--- config.mk ---
export PLATFORM = asap7
export DESIGN_NAME = decode_stage
export DESIGN_NICKNAME = d
export VERILOG_FILES = /design/src/rtl/decode_stage_pkg.sv /design/src/rtl/decode_stage_instr_fields.sv /design/src/rtl/decode_stage.sv
export SDC_FILE = /design/constraint.sdc
export NUM_CORES = 1
export LEC_CHECK = 0
export BUFFER_PORTS_ARGS = -buffer_cell BUFx2_ASAP7_75t_R
export CAP_MARGIN = 5
export CORE_AREA = 1 1 16.1 19.3
export CORNER = TC
export DETAILED_ROUTE_END_ITERATION = 10
export DIE_AREA = 0 0 17.1 20.3
export HOLD_SLACK_MARGIN = 8.0
export PLACE_DENSITY = 0.74
export SYNTH_ARGS = -nofsm -noshare
export SYNTH_HDL_FRONTEND = slang
export SYNTH_HIERARCHICAL = 1
export SYNTH_MINIMUM_KEEP_SIZE = 0
export SYNTH_SLANG_ARGS = --single-unit
--- constraint.sdc ---
# times in ps, capacitances in fF
create_clock -name clock -period 780 [get_ports clock]
set_input_delay 78 -clock clock [delete_from_list [all_inputs] [get_ports clock]]
set_output_delay 78 -clock clock [all_outputs]
set_load 5 [all_outputs]
--- src/rtl/decode_stage_pkg.sv ---
// Shared decode constants: opcodes, field positions, occupancy encoding.
// Also holds the decoded-field bundle carried with each buffered entry.
package decode_stage_pkg;

   localparam logic [5:0] OP_ADDI = 6'h08;
   localparam logic [5:0] OP_SLTI = 6'h0A;
   localparam logic [5:0] OP_LW   = 6'h23;
   localparam logic [5:0] OP_SW   = 6'h2B;
   localparam logic [5:0] OP_BEQ  = 6'h04;
   localparam logic [5:0] OP_BNE  = 6'h05;
   localparam logic [5:0] OP_ANDI = 6'h0C;
   localparam logic [5:0] OP_ORI  = 6'h0D;
   localparam logic [5:0] OP_XORI = 6'h0E;
   localparam logic [5:0] OP_LUI  = 6'h0F;

   localparam int OPC_LSB = 26;
   localparam int RS_LSB  = 21;
   localparam int RT_LSB  = 16;
   localparam int RD_LSB  = 11;
   localparam int SH_LSB  = 6;
   localparam int FN_LSB  = 0;
   localparam int OPC_W   = 6;
   localparam int REG_W   = 5;

   typedef enum logic [1:0] {
      ST_EMPTY = 2'd0,
      ST_ONE   = 2'd1,
      ST_FULL  = 2'd2
   } occ_e;

   typedef struct packed {
      logic [OPC_W-1:0] opcode;
      logic [OPC_W-1:0] funct;
      logic [REG_W-1:0] rs;
      logic [REG_W-1:0] rt;
      logic [REG_W-1:0] rd;
      logic [REG_W-1:0] shamt;
      logic             imm_signed;
      logic             uses_imm;
   } dec_t;

   function automatic logic is_simm_op(input logic [OPC_W-1:0] op);
      return (op == OP_ADDI) || (op == OP_SLTI) ||
             (op == OP_LW)   || (op == OP_SW)   ||
             (op == OP_BEQ)  || (op == OP_BNE);
   endfunction

   function automatic logic is_uimm_op(input logic [OPC_W-1:0] op);
      return (op == OP_ANDI) || (op == OP_ORI) ||
             (op == OP_XORI) || (op == OP_LUI);
   endfunction

endpackage

--- src/rtl/decode_stage_instr_fields.sv ---
// Combinational field split and immediate-class decode of one instruction.
// Used on the accept side so entries are stored already decoded.
module instr_fields
   import decode_stage_pkg::*;
#(
   parameter int XLEN = 32
) (
   input  logic [XLEN-1:0] instr,
   output dec_t            dec
);

   logic [OPC_W-1:0] op;

   assign op = instr[OPC_LSB +: OPC_W];

   always_comb begin
      dec            = '0;
      dec.opcode     = op;
      dec.funct      = instr[FN_LSB +: OPC_W];
      dec.rs         = instr[RS_LSB +: REG_W];
      dec.rt         = instr[RT_LSB +: REG_W];
      dec.rd         = instr[RD_LSB +: REG_W];
      dec.shamt      = instr[SH_LSB +: REG_W];
      unique case (1'b1)
         is_simm_op(op): begin
            dec.uses_imm   = 1'b1;
            dec.imm_signed = 1'b1;
         end
         is_uimm_op(op): begin
            dec.uses_imm   = 1'b1;
            dec.imm_signed = 1'b0;
         end
         default: ;
      endcase
   end

endmodule

--- src/rtl/decode_stage.sv ---
// Decode stage: two-entry skid buffer between fetch and execute.
// Entries are decoded on accept; the head entry drives all out_* fields.
module decode_stage
   import decode_stage_pkg::*;
#(
   parameter int XLEN  = 32,
   parameter int IMM_W = 16
) (
   input  logic             clock,
   input  logic             reset,
   input  logic             flush,
   input  logic             in_valid,
   output logic             in_ready,
   input  logic [XLEN-1:0]  in_instr,
   input  logic [XLEN-1:0]  in_pc,
   output logic             out_valid,
   input  logic             out_ready,
   output logic [5:0]       out_opcode,
   output logic [5:0]       out_funct,
   output logic [4:0]       out_rs,
   output logic [4:0]       out_rt,
   output logic [4:0]       out_rd,
   output logic [4:0]       out_shamt,
   output logic [IMM_W-1:0] out_imm,
   output logic             out_imm_signed,
   output logic             out_uses_imm,
   output logic [XLEN-1:0]  out_pc,
   output logic [31:0]      decoded_count
);

   typedef struct packed {
      dec_t             dec;
      logic [IMM_W-1:0] imm;
      logic [XLEN-1:0]  pc;
   } entry_t;

   occ_e   state_q;
   occ_e   state_d;
   entry_t head_q;
   entry_t tail_q;
   entry_t new_e;
   dec_t   new_dec;
   logic   in_fire;
   logic   out_fire;
   logic [31:0] count_q;

   instr_fields #(
      .XLEN (XLEN)
   ) u_fields (
      .instr (in_instr),
      .dec   (new_dec)
   );

   assign new_e.dec = new_dec;
   assign new_e.imm = in_instr[IMM_W-1:0];
   assign new_e.pc  = in_pc;

   assign in_fire  = in_valid & in_ready;
   assign out_fire = out_valid & out_ready;

   always_ff @(posedge clock) begin
      if (reset) state_q <= ST_EMPTY;
      else       state_q <= state_d;
   end

   always_comb begin
      state_d = state_q;
      if (flush) begin
         state_d = ST_EMPTY;
      end else begin
         unique case (state_q)
            ST_EMPTY: if (in_fire) state_d = ST_ONE;
            ST_ONE: begin
               if (in_fire && !out_fire)      state_d = ST_FULL;
               else if (!in_fire && out_fire) state_d = ST_EMPTY;
            end
            ST_FULL:  if (out_fire) state_d = ST_ONE;
            default:  state_d = ST_EMPTY;
         endcase
      end
   end

   // Handshake flags decode the occupancy register only, so in_ready
   // never sees out_ready combinationally.
   always_comb begin
      in_ready  = 1'b1;
      out_valid = 1'b0;
      unique case (state_q)
         ST_EMPTY: begin
            in_ready  = 1'b1;
            out_valid = 1'b0;
         end
         ST_ONE: begin
            in_ready  = 1'b1;
            out_valid = 1'b1;
         end
         ST_FULL: begin
            in_ready  = 1'b0;
            out_valid = 1'b1;
         end
         default: begin
            in_ready  = 1'b1;
            out_valid = 1'b0;
         end
      endcase
   end

   always_ff @(posedge clock) begin
      if (reset) begin
         head_q <= '0;
         tail_q <= '0;
      end else if (!flush) begin
         unique case (state_q)
            ST_EMPTY: if (in_fire) head_q <= new_e;
            ST_ONE: begin
               if (in_fire && out_fire) head_q <= new_e;
               else if (in_fire)        tail_q <= new_e;
            end
            ST_FULL:  if (out_fire) head_q <= tail_q;
            default: ;
         endcase
      end
   end

   always_ff @(posedge clock) begin
      if (reset)         count_q <= '0;
      else if (out_fire) count_q <= count_q + 32'd1;
   end

   assign out_opcode     = head_q.dec.opcode;
   assign out_funct      = head_q.dec.funct;
   assign out_rs         = head_q.dec.rs;
   assign out_rt         = head_q.dec.rt;
   assign out_rd         = head_q.dec.rd;
   assign out_shamt      = head_q.dec.shamt;
   assign out_imm        = head_q.imm;
   assign out_imm_signed = head_q.dec.imm_signed;
   assign out_uses_imm   = head_q.dec.uses_imm;
   assign out_pc         = head_q.pc;
   assign decoded_count  = count_q;

endmodule

--- asap7_excerpts/config.mk ---
# Some lines of asap7/config.mk
# A value set with ?= is a default, which the design's own settings replace.
export DONT_USE_CELLS          = *x1p*_ASAP7* *xp*_ASAP7*
export DONT_USE_CELLS          += SDF* ICG*
export PLACE_DENSITY ?= 0.60
export MIN_ROUTING_LAYER       ?= M2
export MIN_CLK_ROUTING_LAYER   ?= M4
export MAX_ROUTING_LAYER       ?= M7
--- asap7_excerpts/tech.lef ---
# Some lines of asap7/lef/asap7_tech_1x_201209.lef
LAYER M1
  TYPE ROUTING ;
  DIRECTION VERTICAL ;
  PITCH 0.036 ;
  WIDTH 0.018 ;
END M1
LAYER M2
  TYPE ROUTING ;
  DIRECTION HORIZONTAL ;
  WIDTH 0.018 ;
  PITCH 0.045 0.036 ;
END M2
LAYER M3
  TYPE ROUTING ;
  DIRECTION VERTICAL ;
  PITCH 0.036 ;
  WIDTH 0.018 ;
END M3
LAYER M4
  TYPE ROUTING ;
  DIRECTION HORIZONTAL ;
  PITCH 0.048 ;
  WIDTH 0.024 ;
END M4
LAYER M5
  TYPE ROUTING ;
  DIRECTION VERTICAL ;
  PITCH 0.048 ;
  WIDTH 0.024 ;
END M5
LAYER M6
  TYPE ROUTING ;
  DIRECTION HORIZONTAL ;
  PITCH 0.064 ;
  WIDTH 0.032 ;
END M6
LAYER M7
  TYPE ROUTING ;
  DIRECTION VERTICAL ;
  PITCH 0.064 ;
  WIDTH 0.032 ;
  TYPE ROUTING ;
  DIRECTION VERTICAL ;
END M7
# Some lines of asap7/lef/asap7sc7p5t_28_R_1x_220121a.lef
SITE asap7sc7p5t
  CLASS CORE ;
  SIZE 0.054 BY 0.270 ;
END asap7sc7p5t
--- asap7_excerpts/setRC.tcl ---
# Some lines of asap7/setRC.tcl
# Resistance in kohm and capacitance in fF, per um of wire. Final timing uses extracted values instead.
set_layer_rc -layer M2 -resistance 4.62311E-02 -capacitance 1.84542E-01
set_layer_rc -layer M3 -resistance 3.63251E-02 -capacitance 1.53955E-01
set_layer_rc -layer M4 -resistance 2.03083E-02 -capacitance 1.89434E-01
set_layer_rc -layer M5 -resistance 1.93005E-02 -capacitance 1.71593E-01
set_layer_rc -layer M6 -resistance 1.18619E-02 -capacitance 1.76146E-01
set_layer_rc -layer M7 -resistance 1.25311E-02 -capacitance 1.47030E-01
set_wire_rc -signal -resistance 3.23151E-02 -capacitance 1.73323E-01
set_wire_rc -clock -resistance 5.13971E-02 -capacitance 1.44549E-01
--- asap7_excerpts/cells.lib ---
/* Excerpt of the cell library that the flow read, with its values unchanged. It holds, for a
   selection of cell families, the type with the most instances after synthesis (run 1). Some cells
   of the worst setup path after layout (run 1) are included. Some of that path's arcs have their
   delay table, in full. Further tables are examples, with their first few index points only. Units
   and nominal conditions, the same in each file, are given once. Everything else is left out. */
/* asap7/lib/NLDM/asap7sc7p5t_INVBUF_RVT_TT_nldm_220122.lib.gz */
library (asap7sc7p5t_INVBUF_RVT_TT_nldm_211120) {
  delay_model : table_lookup;
  capacitive_load_unit (1,ff);
  leakage_power_unit : "1pW";
  time_unit : "1ps";
  voltage_unit : "1V";
  nom_temperature : 25;
  nom_voltage : 0.7;
  operating_conditions (PVT_0P7V_25C) {
    process : 1;
    temperature : 25;
    voltage : 0.7;
  }
  lu_table_template (delay_template_7x7_x1) {
    variable_1 : input_net_transition;
    variable_2 : total_output_net_capacitance;
  }
  cell (INVx1_ASAP7_75t_R) {
    area : 0.04374;
    pin (Y) {
      direction : output;
      function : "!A";
      timing () {
        related_pin : "A";
        timing_sense : negative_unate;
        timing_type : combinational;
        cell_fall (delay_template_7x7_x1) {
          index_1 ("5, 10, 20, 40, 80, 160, 320");
          index_2 ("0.72, 1.44, 2.88, 5.76, 11.52, 23.04, 46.08");
          values ( \
            "6.00518, 8.39622, 13.0781, 22.4237, 41.1426, 78.379, 153.031", \
            "7.71302, 10.1596, 14.8368, 24.1492, 42.761, 80.0613, 154.617", \
            "10.1061, 13.3743, 18.4017, 27.697, 46.399, 83.5346, 158.105", \
            "13.269, 17.8226, 24.5832, 35.049, 53.655, 90.7296, 165.181", \
            "17.3575, 23.7179, 33.1966, 47.1425, 68.0362, 105.158, 179.514", \
            "22.5185, 31.2389, 44.3655, 63.7283, 92.1292, 134.491, 208.906", \
            "28.6074, 40.4989, 58.5851, 85.3283, 124.678, 182.428, 267.697" \
          );
        }
      }
    }
    pin (A) {
      direction : input;
      capacitance : 0.619928;
    }
  }
}
/* asap7/lib/NLDM/asap7sc7p5t_OA_RVT_TT_nldm_211120.lib.gz */
library (asap7sc7p5t_OA_RVT_TT_nldm_211120) {
  power_lut_template (power_template_7x7_x1) {
    variable_1 : input_transition_time;
    variable_2 : total_output_net_capacitance;
  }
  cell (OA211x2_ASAP7_75t_R) {
    area : 0.11664;
    leakage_power () {
      value : 158.446;
    }
    pin (Y) {
      direction : output;
      function : "(A1 * B * C) + (A2 * B * C)";
      internal_power () {
        related_pin : "C";
        when : "(!A1 * A2 * B)";
        rise_power (power_template_7x7_x1) {
          index_1 ("5, 10");
          index_2 ("1.44, 2.88");
          values ( \
            "0.182451, 0.188444", \
            "0.18054, 0.186668" \
          );
        }
      }
    }
    pin (A1) {
      direction : input;
      capacitance : 0.488092;
    }
    pin (A2) {
      direction : input;
      capacitance : 0.516908;
    }
    pin (B) {
      direction : input;
      capacitance : 0.393812;
    }
    pin (C) {
      direction : input;
      capacitance : 0.404454;
    }
  }
}
/* asap7/lib/NLDM/asap7sc7p5t_SEQ_RVT_TT_nldm_220123.lib */
library (asap7sc7p5t_SEQ_RVT_TT_nldm_220123) {
  power_lut_template (passive_power_template_7x1) {
    variable_1 : input_transition_time;
  }
  cell (DFFHQNx1_ASAP7_75t_R) {
    area : 0.2916;
    leakage_power () {
      value : 229.737;
    }
    pin (QN) {
      direction : output;
      function : "IQN";
    }
    pin (CLK) {
      direction : input;
      capacitance : 0.474736;
      internal_power () {
        when : "(!D * !QN)";
        fall_power (passive_power_template_7x1) {
          index_1 ("5, 10");
          values ( \
            "0.573837, 0.570405" \
          );
        }
      }
    }
    pin (D) {
      direction : input;
      capacitance : 0.558822;
    }
    ff (IQN,IQNN) {
      clocked_on : "CLK";
      next_state : "!D";
    }
  }
}
/* asap7/lib/NLDM/asap7sc7p5t_SIMPLE_RVT_TT_nldm_211120.lib.gz */
library (asap7sc7p5t_SIMPLE_RVT_TT_nldm_211120) {
  lu_table_template (delay_template_7x7_x1) {
    variable_1 : input_net_transition;
    variable_2 : total_output_net_capacitance;
  }
  cell (NAND2x1_ASAP7_75t_R) {
    area : 0.08748;
    leakage_power () {
      value : 91.2355;
    }
    pin (Y) {
      direction : output;
      function : "(!A) + (!B)";
      timing () {
        related_pin : "A";
        timing_sense : negative_unate;
        timing_type : combinational;
        cell_rise (delay_template_7x7_x1) {
          index_1 ("5, 10, 20, 40, 80, 160, 320");
          index_2 ("0.72, 1.44, 2.88, 5.76, 11.52, 23.04, 46.08");
          values ( \
            "10.3771, 13.3413, 19.1228, 30.5845, 53.379, 98.8811, 189.833", \
            "12.0925, 15.154, 20.9162, 32.3863, 55.2153, 100.62, 191.583", \
            "15.7507, 18.7545, 24.5881, 36.0576, 58.8838, 104.254, 195.214", \
            "21.3315, 25.3203, 32.1452, 43.7216, 66.2966, 111.945, 202.613", \
            "29.1912, 34.8475, 43.9521, 58.3469, 81.6269, 126.7, 217.199", \
            "40.4332, 48.1528, 60.5689, 80.4883, 110.823, 157.212, 247.532", \
            "57.4361, 67.6185, 84.5849, 111.54, 153.242, 214.379, 309.309" \
          );
        }
      }
    }
    pin (A) {
      direction : input;
      capacitance : 0.990183;
    }
    pin (B) {
      direction : input;
      capacitance : 0.990331;
    }
  }
}
# The excerpt's cells in the synthesized netlist (run 1)
synth_cells_by_type:
  columns: ["cell", "count", "total_area_um2"]
  rows:
  - ["DFFHQNx1", 198, 57.737]
  - ["NAND2x1", 171, 14.959]
  - ["OA211x2", 169, 19.712]
  - ["INVx1", 129, 5.642]
  - ["types not in the excerpt (22)", 315, 36.377]
  - ["all cells", 982, 134.428]

# Slew, load and delay along the final worst setup path (run 1)
# Loads are pin plus wire capacitance. Wire resistance can move a delay away from a plain table lookup.
layout_path_start:
  kind: "reg-to-output"
  launch_clock_arrival_ps: 86.7
layout_path_arcs:
  columns: ["cell", "arc", "edge_in_out", "wire_delay_in_ps", "in_slew_ps", "fanout", "load_cap_fF", "arc_delay_ps", "out_arrival_ps"]
  rows:
  - ["DFFHQNx1", "CLK to QN", "rise to rise", 0.0, 18.7, 5, 4.43, 71.3, 158.1]
  - ["INVx1", "A to Y", "rise to fall", 0.3, 51.6, 3, 2.30, 24.0, 182.3]
  - ["NAND2x1", "A to Y", "fall to rise", 0.1, 27.8, 2, 1.93, 23.4, 205.8]
  - ["BUFx6f", "A to Y", "rise to rise", 0.1, 33.5, 115, 101.74, 66.3, 272.3]
  - ["BUFx2", "A to Y", "rise to rise", 22.5, 188.3, 1, 5.23, 55.6, 350.5]
layout_path_end:
  t_arrival_ps: 351.0
  required_ps: 702.0
  setup_slack_ps: 351.0

==> out/summary.md, run 1 <==
The cell area that synthesis handed to floorplanning was 134 um2. The count of placed standard cells including taps came out at 1197. The finished cells cover 152 um2. Data on the critical path arrives at its endpoint at 351 ps. The congestion estimate from routability-driven global placement came to 0.530. The worst path uses 55.0% of the clock period. The transition time of the tightest slew-check pin works out to 302 ps. The fraction of layout cells with a size suffix above 1 is 39.7%.

The violation count after the first detailed-route iteration is 235. The hold path startpoint was flush. The beginning of the critical path was state_q[1]. For this run, the slowest stage of the critical path takes 71 ps.

Per report_power, the combinational group accounts for 11.6% of the total. CTS placed an instance of BUFx4_ASAP7_75t_R at the clock tree root. The longest clock path from root to sink contains 2 buffers.

The max-slew violation count was 0. The count of buffers added on input and output ports is 184. The average detailed-routed wire length per instance is 2.11 um, and the peak ir drop on the vdd network is 1830 uV.

The critical register-to-register path endpoint is out_pc[3]. Among cell families on the critical path, the largest total delay comes from buffers and inverters. For the routed length on M2, the log shows 1.02 mm.

The tools report the clock share of power as 41.3%. By area the synthesized netlist is led by DFFHQNx1_ASAP7_75t_R 43%, OA211x2_ASAP7_75t_R 15%, NAND2x1_ASAP7_75t_R 11%. The tools report the worst setup slack for register-to-register paths as 408 ps. The count of cells along the worst register-to-register path is 4, and the clock input transition at the sequential cells of the worst setup and hold paths is 19 ps. Uppermost layer routed: M5.

The die is 17.1 um wide. The leakage power was 134 nW; the maximum level of the CTS H-tree was 4. During I/O placement, the number of pins put on the boundary was 185.

Across the run, the number of max-cap violations was 0. In this run the mean area of a mapped cell was 0.137 um2. The number of nets in the synthesized netlist is 1051. The main flop type after synthesis is DFFHQNx1_ASAP7_75t_R. Timing would allow up to 2330 MHz. The startpoint identified for the worst register-to-register timing path is state_q[0]. Setup violations remaining at the end of the flow were counted as 0. After the last flow step, the layout net total stands at 1152. The flow ran to the end, and the final reports show no timing, DRC or antenna violations. The area of the core region was 273 um2. The final route contains 8917 vias. The number of post-CTS setup repair buffers is 0. Of the total power, the share spent switching nets is 25.1%. The critical path contains buffers and inverters numbering 3 combined.

The post-route non-filler standard cell count was 1229; the logic depth of the worst setup path including buffers was 4. Cell count after synthesis: 982. The internal power was 0.000512 W; the remaining design rule violation count was 0. The die covers 347 um2. After synthesis, the largest area contributor takes up 43.0% of total cell area. Entering global routing, the biggest net connects 116 pins.

For this run, asynchronously set or reset flops after synthesis account for 0%. The post-cts hold buffer count came out at 0. Traced cell by cell, the critical path runs through INVx1 > NAND2x1 > BUFx6f > BUFx2. Buffers inserted during clock tree synthesis total 17. The M4 wire length is 197 um.

Among all stages on the critical path, the largest delay is contributed by DFFHQNx1_ASAP7_75t_R. From bottom edge to top edge, the die measures 20.3 um. The worst slew slack as a fraction of its limit came out at 5.69%. The first-pass iteration count of the detailed router came out at 4. The worst setup path category was reg -> out. In this run, flip-flops and latches consume 47.2% of the power. TritonCTS built the clock tree. Summed over all layers, the routed wires come to 2.59 mm.

Summed over all nets, the switching power comes to 0.000172 W. Global routing used 9.11% of the available tracks across all layers. The power density of the placed cells was 4510 mW/mm2. After floorplanning, the core was divided into 67 placement rows.

Cell type with the largest total area after synthesis: DFFHQNx1_ASAP7_75t_R. The number of gates given a new drive strength after cts was 0. Yosys instantiated no cell more often than DFFHQNx1_ASAP7_75t_R. For this configuration, the core starts out at a cell density of 49.3%. The post-route minimum period works out to 429 ps.

The critical path ends at in_ready. Synthesis instantiated 26 different standard cells from the library. Flip-flop and latch count after synthesis: 198.

The tools report the kind of capture point of the worst setup path as an output port. The detail route stage leaves a number of antenna-violating nets equal to 0. The repair_antennas step left the layout with diodes totalling 0. The utilization of the core after routing came out at 55.7%. Sorting the synthesized cells by how often they occur yields 198 x DFFHQNx1_ASAP7_75t_R, 171 x NAND2x1_ASAP7_75t_R, 169 x OA211x2_ASAP7_75t_R, 129 x INVx1_ASAP7_75t_R, 106 x BUFx2_ASAP7_75t_R. The worst hold margin was 16.7 ps; the clock latency on the worst-skew pair was 87 ps. In this run the worst path has a maximum fanout of 115. Setup total negative slack on the finished layout was measured at 0 ps. After synthesis, flip-flops and latches occupy 43.0% of the total area.

Across the routed clock network, the largest skew measured is 5.90 ps. The final count of hold timing violations came out at 0. The Yosys warning count came out at 33. For the worst endpoint required time, the log shows 702 ps.

The number of global-route vias before repair is 8531. The area growth from synthesis to layout is 13.0%. Detailed routing placed a total of 1.24 mm of wire on M3. For the estimated wirelength of the detail-placed design, the log shows 1.60 mm. The clock drives 198 sinks.

The run gives 144 um2 as the post-detailed-placement cell area. The tightest min-delay check is of the in -> reg type. For the first-pass GRT wire length, the log shows 4.19 mm. The worst setup path is launched from a flip-flop.

Setup repair after global routing left no endpoint under its margin. The total congestion overflow after global routing came out at 0. Dividing the detail-routed via count by the number of cells gives 7.26.
==> cells by family (layout without fill, tap and decap cells) <==
group / after synthesis / count (layout) / synth area share (%)
buffers and inverters: 239 / 352 / 10.3
AND/OR/NAND/NOR: 258 / 258 / 17.4
AO/OA/AOI/OAI: 266 / 266 / 26.8
XOR/XNOR: 21 / 21 / 2.65
flip-flops: 198 / 198 / 43.0
==> stage by stage <==
stage,worst slack [ps],total power [W]
CTS,339,0.000687
detailed placement,401,0.000413
global placement,399,0.000412
global route,325,0.000700
finish,351,0.000684
floorplan,488,0.000393
==> worst min-delay path by stage <==
stage                    to  slack, ps  cells past startpoint
2_1_floorplan  out_funct[0]         56                      1
3_3_place_gp     out_pc[19]         58                      1
3_5_place_dp      out_rt[2]         58                      1
4_1_cts          state_q[1]         13                      3
5_1_grt          state_q[1]         10                      3
6_report         state_q[1]         17                      3
==> state kept, by name, indices dropped and copies added (netlist names), 5 cells and up <==
register	count
tail_q	82
out_imm	16
out_opcode	6
out_rt	5
out_funct	6
decoded_count	32
out_rd	5
out_pc	32
out_rs	5
out_shamt	5
==> cells in the final DEF (no fill, tap or decap), types with 2 or more instances in the layout <==
cell,instances
BUFx3_ASAP7_75t_R,3
BUFx6f_ASAP7_75t_R,4
AND3x2_ASAP7_75t_R,2
AND3x1_ASAP7_75t_R,8
OR2x2_ASAP7_75t_R,3
AOI211x1_ASAP7_75t_R,83
OA31x2_ASAP7_75t_R,2
AND2x4_ASAP7_75t_R,2
AND4x2_ASAP7_75t_R,2
INVx3_ASAP7_75t_R,3
OA21x2_ASAP7_75t_R,4
OR5x1_ASAP7_75t_R,8
OAI21x1_ASAP7_75t_R,7
NAND2x1_ASAP7_75t_R,171
BUFx24_ASAP7_75t_R,6
OA211x2_ASAP7_75t_R,169
INVx1_ASAP7_75t_R,128
INVx6_ASAP7_75t_R,3
OR3x1_ASAP7_75t_R,22
BUFx10_ASAP7_75t_R,17
CKINVDCx5p33_ASAP7_75t_R,2
OR4x1_ASAP7_75t_R,20
XNOR2x1_ASAP7_75t_R,13
DFFHQNx1_ASAP7_75t_R,198
XNOR2x2_ASAP7_75t_R,8
AND2x2_ASAP7_75t_R,18
BUFx2_ASAP7_75t_R,184
==> per-layer routing <==
layer  track usage (%)  up-vias
M3                17.3      469
M6                   0        0
M4                2.93      116
M2                20.7     4809
M5                3.68        0
M1                   -     3523
M7                   0        -
==> worst min-delay path, cell delays in order <==
cell and delay, ps:
BUFx2_ASAP7_75t_R 17, OR4x1_ASAP7_75t_R 16, INVx1_ASAP7_75t_R 6
==> area by class of cell <==
cell class / count / area (um2)
fill: 1381 / 121
multi-input combinational: 545 / 62.9
sequential: 198 / 57.7
clock inverter: 7 / 1.14
clock buffer: 24 / 5.83
inverter: 130 / 5.73
tap: 134 / 3.91
timing repair buffer: 191 / 14.6
==> power by group through the flow <==
stage	combinational, W	clock, W	sequential [W]
4_1_cts	0.0000792	0.000285	0.000323
5_1_grt	0.0000835	0.000294	0.000323
3_3_place_gp	0.0000785	0	0.000334
2_1_floorplan	0.0000600	0	0.000333
6_report	0.0000792	0.000282	0.000323
3_5_place_dp	0.0000789	0	0.000334
Power figures use the tool's default switching activity.
==> run 2, diff against run 1 <==
- clock period: 780 -> 420 ps (I/O delays scaled with it)
==> out/summary.md, run 2 (synthesized netlist as in run 1, its figures left out) <==
The fraction of layout cells with a size suffix above 1 was 46.7% (+7.0 points). The run gives 1.06 mm (+4.0%) as the routed length on M2. The worst endpoint required time is 378 ps (-324 ps), and the remaining design rule violation count is 0 (unchanged). The max-slew violation count was 0 (unchanged); the utilization of the core after routing was 59.6% (+3.9 points). The power density of the placed cells works out to 7660 mW/mm2 (+70%). The worst setup slack after layout is -3.37 ps (-354 ps).

Worst setup path category: reg -> out. The run gives 13.2 ps (-3.57 ps) as the worst hold margin. The die footprint came out at 347 um2 (unchanged). The final count of hold timing violations came out at 0 (unchanged). Relative to the synthesized area, the layout overhead comes to 20.8%. The type of origin of the critical path is a flip-flop.

The peak ir drop on the vdd network is 3020 uV (+64%), and the die width is 17.1 um (unchanged). The checks that failed: negative setup slack. The clock input transition at the sequential cells of the worst setup and hold paths is 19 ps (about the same), and the TritonCTS sink count is 198 (unchanged). The number of antenna-violating nets in the routed design came out at 0 (unchanged). The startpoint of the lowest-slack register-to-register path was state_q[1]. The run gives 0 (unchanged) as the number of post-CTS setup repair buffers. The post-cts hold buffer count is 131 (+131), and the first-pass iteration count of the detailed router is 4 (unchanged).

TritonCTS built the clock tree. The number of endpoints failing setup at the final stage was 1 (+1); the number of flip-flops under the largest register name was 82 (unchanged). The run gives 4.47 mm (+6.7%) as the first-pass GRT wire length. The run gives 17 (unchanged) as the TritonCTS buffer count. For the violation count after the first detailed-route iteration, the log shows 235 (unchanged).

The overall via count from detail_route is 9687 (+8.6%). The count of placed standard cells including taps is 1203 (+0.50%). The top cell types in the final layout, fill and taps aside, are 321 x BUFx2_ASAP7_75t_R, 198 x DFFHQNx1_ASAP7_75t_R, 171 x NAND2x1_ASAP7_75t_R, 169 x OA211x2_ASAP7_75t_R, 128 x INVx1_ASAP7_75t_R. The tree is rooted in a BUFx4_ASAP7_75t_R. Final weighted congestion in routability-driven placement: 0.532 (+0.42%).

Ranked by flip-flop count, first place goes to tail_q. Kind of capture point of the worst setup path: an output port. The worst slew slack as a fraction of its limit is 13.1% (+7.4 points), and the number of nets at the end of the flow is 1295 (+12%). The post-route minimum period came out at 423 ps. Number of gates given a new drive strength after cts: 0 (unchanged).

The startpoint identified for the worst hold timing path is flush. Setup repair after global routing left no endpoint under its margin. The count of cells along the worst register-to-register path is 5 (+1). The count of antenna diodes in the layout is 0 (unchanged), and the average detailed-routed wire length per instance is 2.02 um (-4.1%). Clock tree buffer depth: 2 (unchanged). The number of buffers added on ports works out to 184 (unchanged). The data arrival time of the critical path is 381 ps (+30 ps), and the total routing resource utilization after global routing is 9.68% (+0.57 points). After layout, the worst path uses 101% of the clock period.

The effective utilization at floorplan was 49.3% (unchanged). The run gives 143 nW (+6.4%) as the leakage power. The post-route clock skew is 6.57 ps (+0.670 ps), and the number of vias per cell is 7.06 (-2.8%).

Most common cell after layout, fill and taps aside: BUFx2_ASAP7_75t_R. The tools report the peak clock frequency supported by timing as 2360 MHz. Number of primary I/O pins: 185 (unchanged). The maximum level of the CTS H-tree is 4 (unchanged), and the max-cap check violation count is 0 (unchanged). In this run the worst hold path is classified as in -> reg.

Number of global-route vias before repair: 9263 (+8.6%). The run finished, with violations left. The tools report the total detailed-routing wirelength as 2.78 mm (+7.1%). The total congestion overflow after global routing is 0 (unchanged), and the transition time of the tightest slew-check pin is 278 ps (-23.6 ps). Critical register-to-register path endpoint: out_funct[4]. The area of the core region came out at 273 um2 (unchanged).

M3 layer wire length in the routed design: 1.39 mm (+12%). For the clock latency on the worst-skew pair, the log shows 89 ps (about the same). The hold-critical path depth is 5 (+2), and the worst setup slack for register-to-register paths is 58 ps (-350 ps). The tools report the estimated wirelength of the detail-placed design as 1.71 mm (+6.8%). The largest net degree at the start of global routing came out at 112 (-3.4%). The post-route non-filler standard cell count was 1373 (+12%). The worst-case hold path end point was state_q[0].

The height of the die came out at 20.3 um (unchanged). For the M4 wire length, the log shows 214 um (+8.6%). Row count: 67 (unchanged). Maximum net fanout on the critical path: 105 (-8.7%).
[run 2: stage by stage]
step           TNS [ps]  cell area [um2]  power [W]  worst slack, ps
5_1_grt               0              162    0.00127             6.22
6_report          -3.37              162    0.00124            -3.37
3_5_place_dp          0              145   0.000767              101
2_1_floorplan         0              134   0.000729              139
3_3_place_gp          0              145   0.000766              103
4_1_cts               0              162    0.00125             45.0
[run 2: area by class of cell]
class,count,area (um2)
clock buffers,19,4.24
clock inverters,13,3.00
fillers,1334,110
inverters,130,5.73
multi-input cells,545,62.9
flip-flops and latches,198,57.7
well taps,134,3.91
repair buffers,334,24.9
[run 2: layer usage]
metal / up-vias / global-route usage (%)
M1: 3808 / -
M2: 5247 / 21.0
M3: 518 / 20.0
M4: 112 / 3.11
M5: 2 / 2.99
M6: 0 / 0
M7: - / 0
[run 2: report_power, final]
part | switching, W | internal, W
Combinational | 0.0000944 | 0.0000740
Clock | 0.000239 | 0.000237
Sequential | 0.0000145 | 0.000585
Total | 0.000348 | 0.000895
[run 2: how the worst max path moves through the flow]
| stage | start | endpoint | slack (ps) | cells after the start |
|---|---|---|---|---|
| after floorplan | decoded_count[8] | decoded_count[31] | 139 | 5 |
| after global placement | state_q[0] | decoded_count[31] | 103 | 5 |
| after detailed placement | state_q[0] | decoded_count[31] | 101 | 5 |
| after CTS | state_q[1] | in_ready | 45 | 4 |
| after global routing | state_q[1] | in_ready | 6 | 4 |
| final | state_q[1] | in_ready | -3 | 4 |
[run 2: worst max-delay path: stages, from the launching register on]
cell,delay (ps)
DFFHQNx1_ASAP7_75t_R,72
INVx1_ASAP7_75t_R,25
NAND2x1_ASAP7_75t_R,26
BUFx10_ASAP7_75t_R,41
BUFx2_ASAP7_75t_R,59
==> run 3, diff against run 2 <==
- PLACE_DENSITY: 0.74 -> 0.77
- clock period: 420 -> 360 ps (I/O delays scaled with it)
==> out/summary.md, run 3 (synthesized netlist as in run 1, its figures left out) <==
The maximum level of the CTS H-tree was 4 (unchanged). The run gives 49.3% (unchanged) as the effective utilization at floorplan. The die footprint was 347 um2 (unchanged); the worst hold margin was 10.4 ps (-2.73 ps). The cell at the root of the clock tree is BUFx4_ASAP7_75t_R.

The number of buffers added on ports works out to 184 (unchanged). The run gives 2 (unchanged) as the clock tree buffer depth. The post-route minimum period is 346 ps. The fraction of layout cells with a size suffix above 1 was 46.9% (+0.20 points). The number of vias per cell works out to 7.12 (+0.86%). The estimated wirelength of the detail-placed design came out at 1.74 mm (+1.8%). The run gives 9.67% (-0.014 points) as the total routing resource utilization after global routing. The run gives 147 nW (+2.9%) as the leakage power. The logs give 9777 (+0.93%) for the overall via count from detail_route and 17 (unchanged) for the TritonCTS buffer count. The net switching fraction of the power is 27.0% (-0.96 points). For the max-cap check violation count, the log shows 0 (unchanged). The tools report the worst setup slack after layout as 13.7 ps (+17.1 ps). The post-route clock skew was 7.38 ps (+0.806 ps). In this run the most critical hold path is launched from in_pc[31]. Layout overhead on the synthesized area: 20.7%. The number of global-route vias before repair is 9334 (+0.77%). M3 layer wire length in the routed design: 1.41 mm (+0.93%). The worst slew slack as a fraction of its limit is 33.5% (+20 points). The top cell types in the final layout, fill and taps aside, are 318 x BUFx2_ASAP7_75t_R, 197 x DFFHQNx1_ASAP7_75t_R, 170 x NAND2x1_ASAP7_75t_R, 169 x OA211x2_ASAP7_75t_R, 128 x INVx1_ASAP7_75t_R. For the clock share of power, the log shows 38.4% (about the same). The worst endpoint required time was 324 ps (-54 ps). The final weighted congestion in routability-driven placement came out at 0.545 (+2.4%).

The power density of the placed cells is 8970 mW/mm2 (+17%). The maximum net fanout on the critical path came out at 111 (+5.7%). The run gives 2.79 mm (+0.54%) as the total detailed-routing wirelength. The final critical path takes up 96.2% of the cycle. The routed length on M2 is 1.07 mm (+0.76%).

Number of flip-flops under the largest register name: 82 (unchanged). The logs give 0 (unchanged) for the remaining design rule violation count and 67 (unchanged) for the row count. STA classifies the critical path startpoint as a flip-flop. The run gives 0 (unchanged) as the max-slew violation count. The M4 wire length is 219 um (+2.3%).

The number of antenna-violating nets in the routed design came out at 0 (unchanged). The final count of hold timing violations was 0 (unchanged). The peak clock frequency supported by timing is 2890 MHz.

The average detailed-routed wire length per instance was 2.03 um (+0.47%). Setup slack after placement: 40.3 ps (-60.3 ps). The first-pass GRT wire length is 4.51 mm (+0.87%).

The transition time of the tightest slew-check pin works out to 213 ps (-65.2 ps). The class of the most critical hold timing path is in -> reg. The area of the core region is 273 um2 (unchanged), and the height of the die is 20.3 um (unchanged). The critical path starts at state_q[1].

The number of primary I/O pins was 185 (unchanged); the clock input transition at the sequential cells of the worst setup and hold paths was 23 ps (+3 ps). The flow ran to the end, and the final reports show no timing, DRC or antenna violations. The fraction of power consumed by sequential logic is 48.0% (-0.2 points), and the TritonCTS sink count is 198 (unchanged). The number of nets at the end of the flow was 1297 (+0.15%). The internal power came out at 0.00106 W (+19%). STA classifies the critical path endpoint as an output port. The register ranked first by flip-flop count is tail_q.

The library cell used most frequently in the layout, excluding fill and tap cells, is BUFx2_ASAP7_75t_R. The run gives 261 (+11%) as the violation count after the first detailed-route iteration. The run gives 0 (-1) as the number of endpoints failing setup at the final stage. For the count of antenna diodes in the layout, the log shows 0 (unchanged). TritonCTS built the clock tree. The power spent charging and discharging nets is 0.000393 W (+13%), and the die width is 17.1 um (unchanged).

The tools report the startpoint of the lowest-slack register-to-register path as state_q[1]. The tools report the largest net degree at the start of global routing as 112 (unchanged). Total congestion overflow after global routing: 0 (unchanged).

The tools report the clock latency on the worst-skew pair as 88 ps (about the same). The tools report the first-pass iteration count of the detailed router as 4 (unchanged). The tools report the power share of the combinational group as 13.6% (about the same). The run gives 4010 uV (+33%) as the peak ir drop on the vdd network. For the data arrival time of the critical path, the log shows 310 ps (-71 ps). Number of inserted filler cells in the final layout: 1299 (-2.6%). The critical path is of the reg -> out type.
-- run 3: cell count changes in the layout (fill, tap and decap cells not counted), moves of 2 or more --
cell and change:
BUFx2_ASAP7_75t_R -3, BUFx6f_ASAP7_75t_R +4, CKINVDCx6p67_ASAP7_75t_R -6, BUFx24_ASAP7_75t_R +2, INVx5_ASAP7_75t_R +3, INVx8_ASAP7_75t_R +3
INVx3_ASAP7_75t_R -2
-- run 3: routing by layer --
metal	share of wire, %	up-vias	global-route usage, %
M1	-	3809	-
M5	3.6	0	2.70
M6	0	0	0
M3	50	583	20.1
M2	38	5284	21.5
M7	0	-	0
M4	7.8	101	2.57
-- run 3: final timing paths --
path / endpoint / slack, ps / depth (start not counted)
setup / recovery: in_ready / 14 / 4
setup reg to reg: decoded_count[31] / 22 / 7
hold / removal: out_pc[31] / 10 / 5
hold reg to reg: out_pc[6] / 58 / 1
-- run 3: final cells by class --
cell class	instances	area (um2)	area share, %
multi-input cells	545	62.9	38.8
flip-flops and latches	198	57.8	35.6
repair buffers	336	26.0	16.1
inverters	130	5.73	3.53
clock buffers	21	4.65	2.87
well taps	134	3.91	2.41
clock inverters	10	1.18	0.728
-- run 3: power groups by stage --
stage | clock network (W) | logic [W] | registers, W
6_report | 0.000558 | 0.000198 | 0.000699
5_1_grt | 0.000578 | 0.000207 | 0.000699
4_1_cts | 0.000561 | 0.000198 | 0.000699
3_5_place_dp | 0 | 0.000173 | 0.000723
3_3_place_gp | 0 | 0.000172 | 0.000723
2_1_floorplan | 0 | 0.000130 | 0.000720
-- run 3: timing repair --
item,CTS,global route
setup buffers,0,2
resized for setup,0,6
hold buffers,133,3
setup endpoints to repair,0,1
endpoints found under the hold margin,162,3
-- run 3: worst max-delay path, stage by stage, from the launching register on --
cell and delay [ps]:
DFFHQNx1_ASAP7_75t_R 62, INVx1_ASAP7_75t_R 28, NAND2x2_ASAP7_75t_R 18, BUFx24_ASAP7_75t_R 35, BUFx12f_ASAP7_75t_R 41
-- run 3: stage by stage --
step	utilization (%)	instances	total power, W	TNS (ps)	instance area (um2)
2_1_floorplan	-	982	0.000850	0	134
6_report	59.5	1374	0.00145	0	162
5_1_grt	59.5	1374	0.00148	-1.66	162
4_1_cts	59.3	1369	0.00146	0	162
3_5_place_dp	53.6	1205	0.000896	0	146
3_3_place_gp	53.6	1205	0.000895	0	146
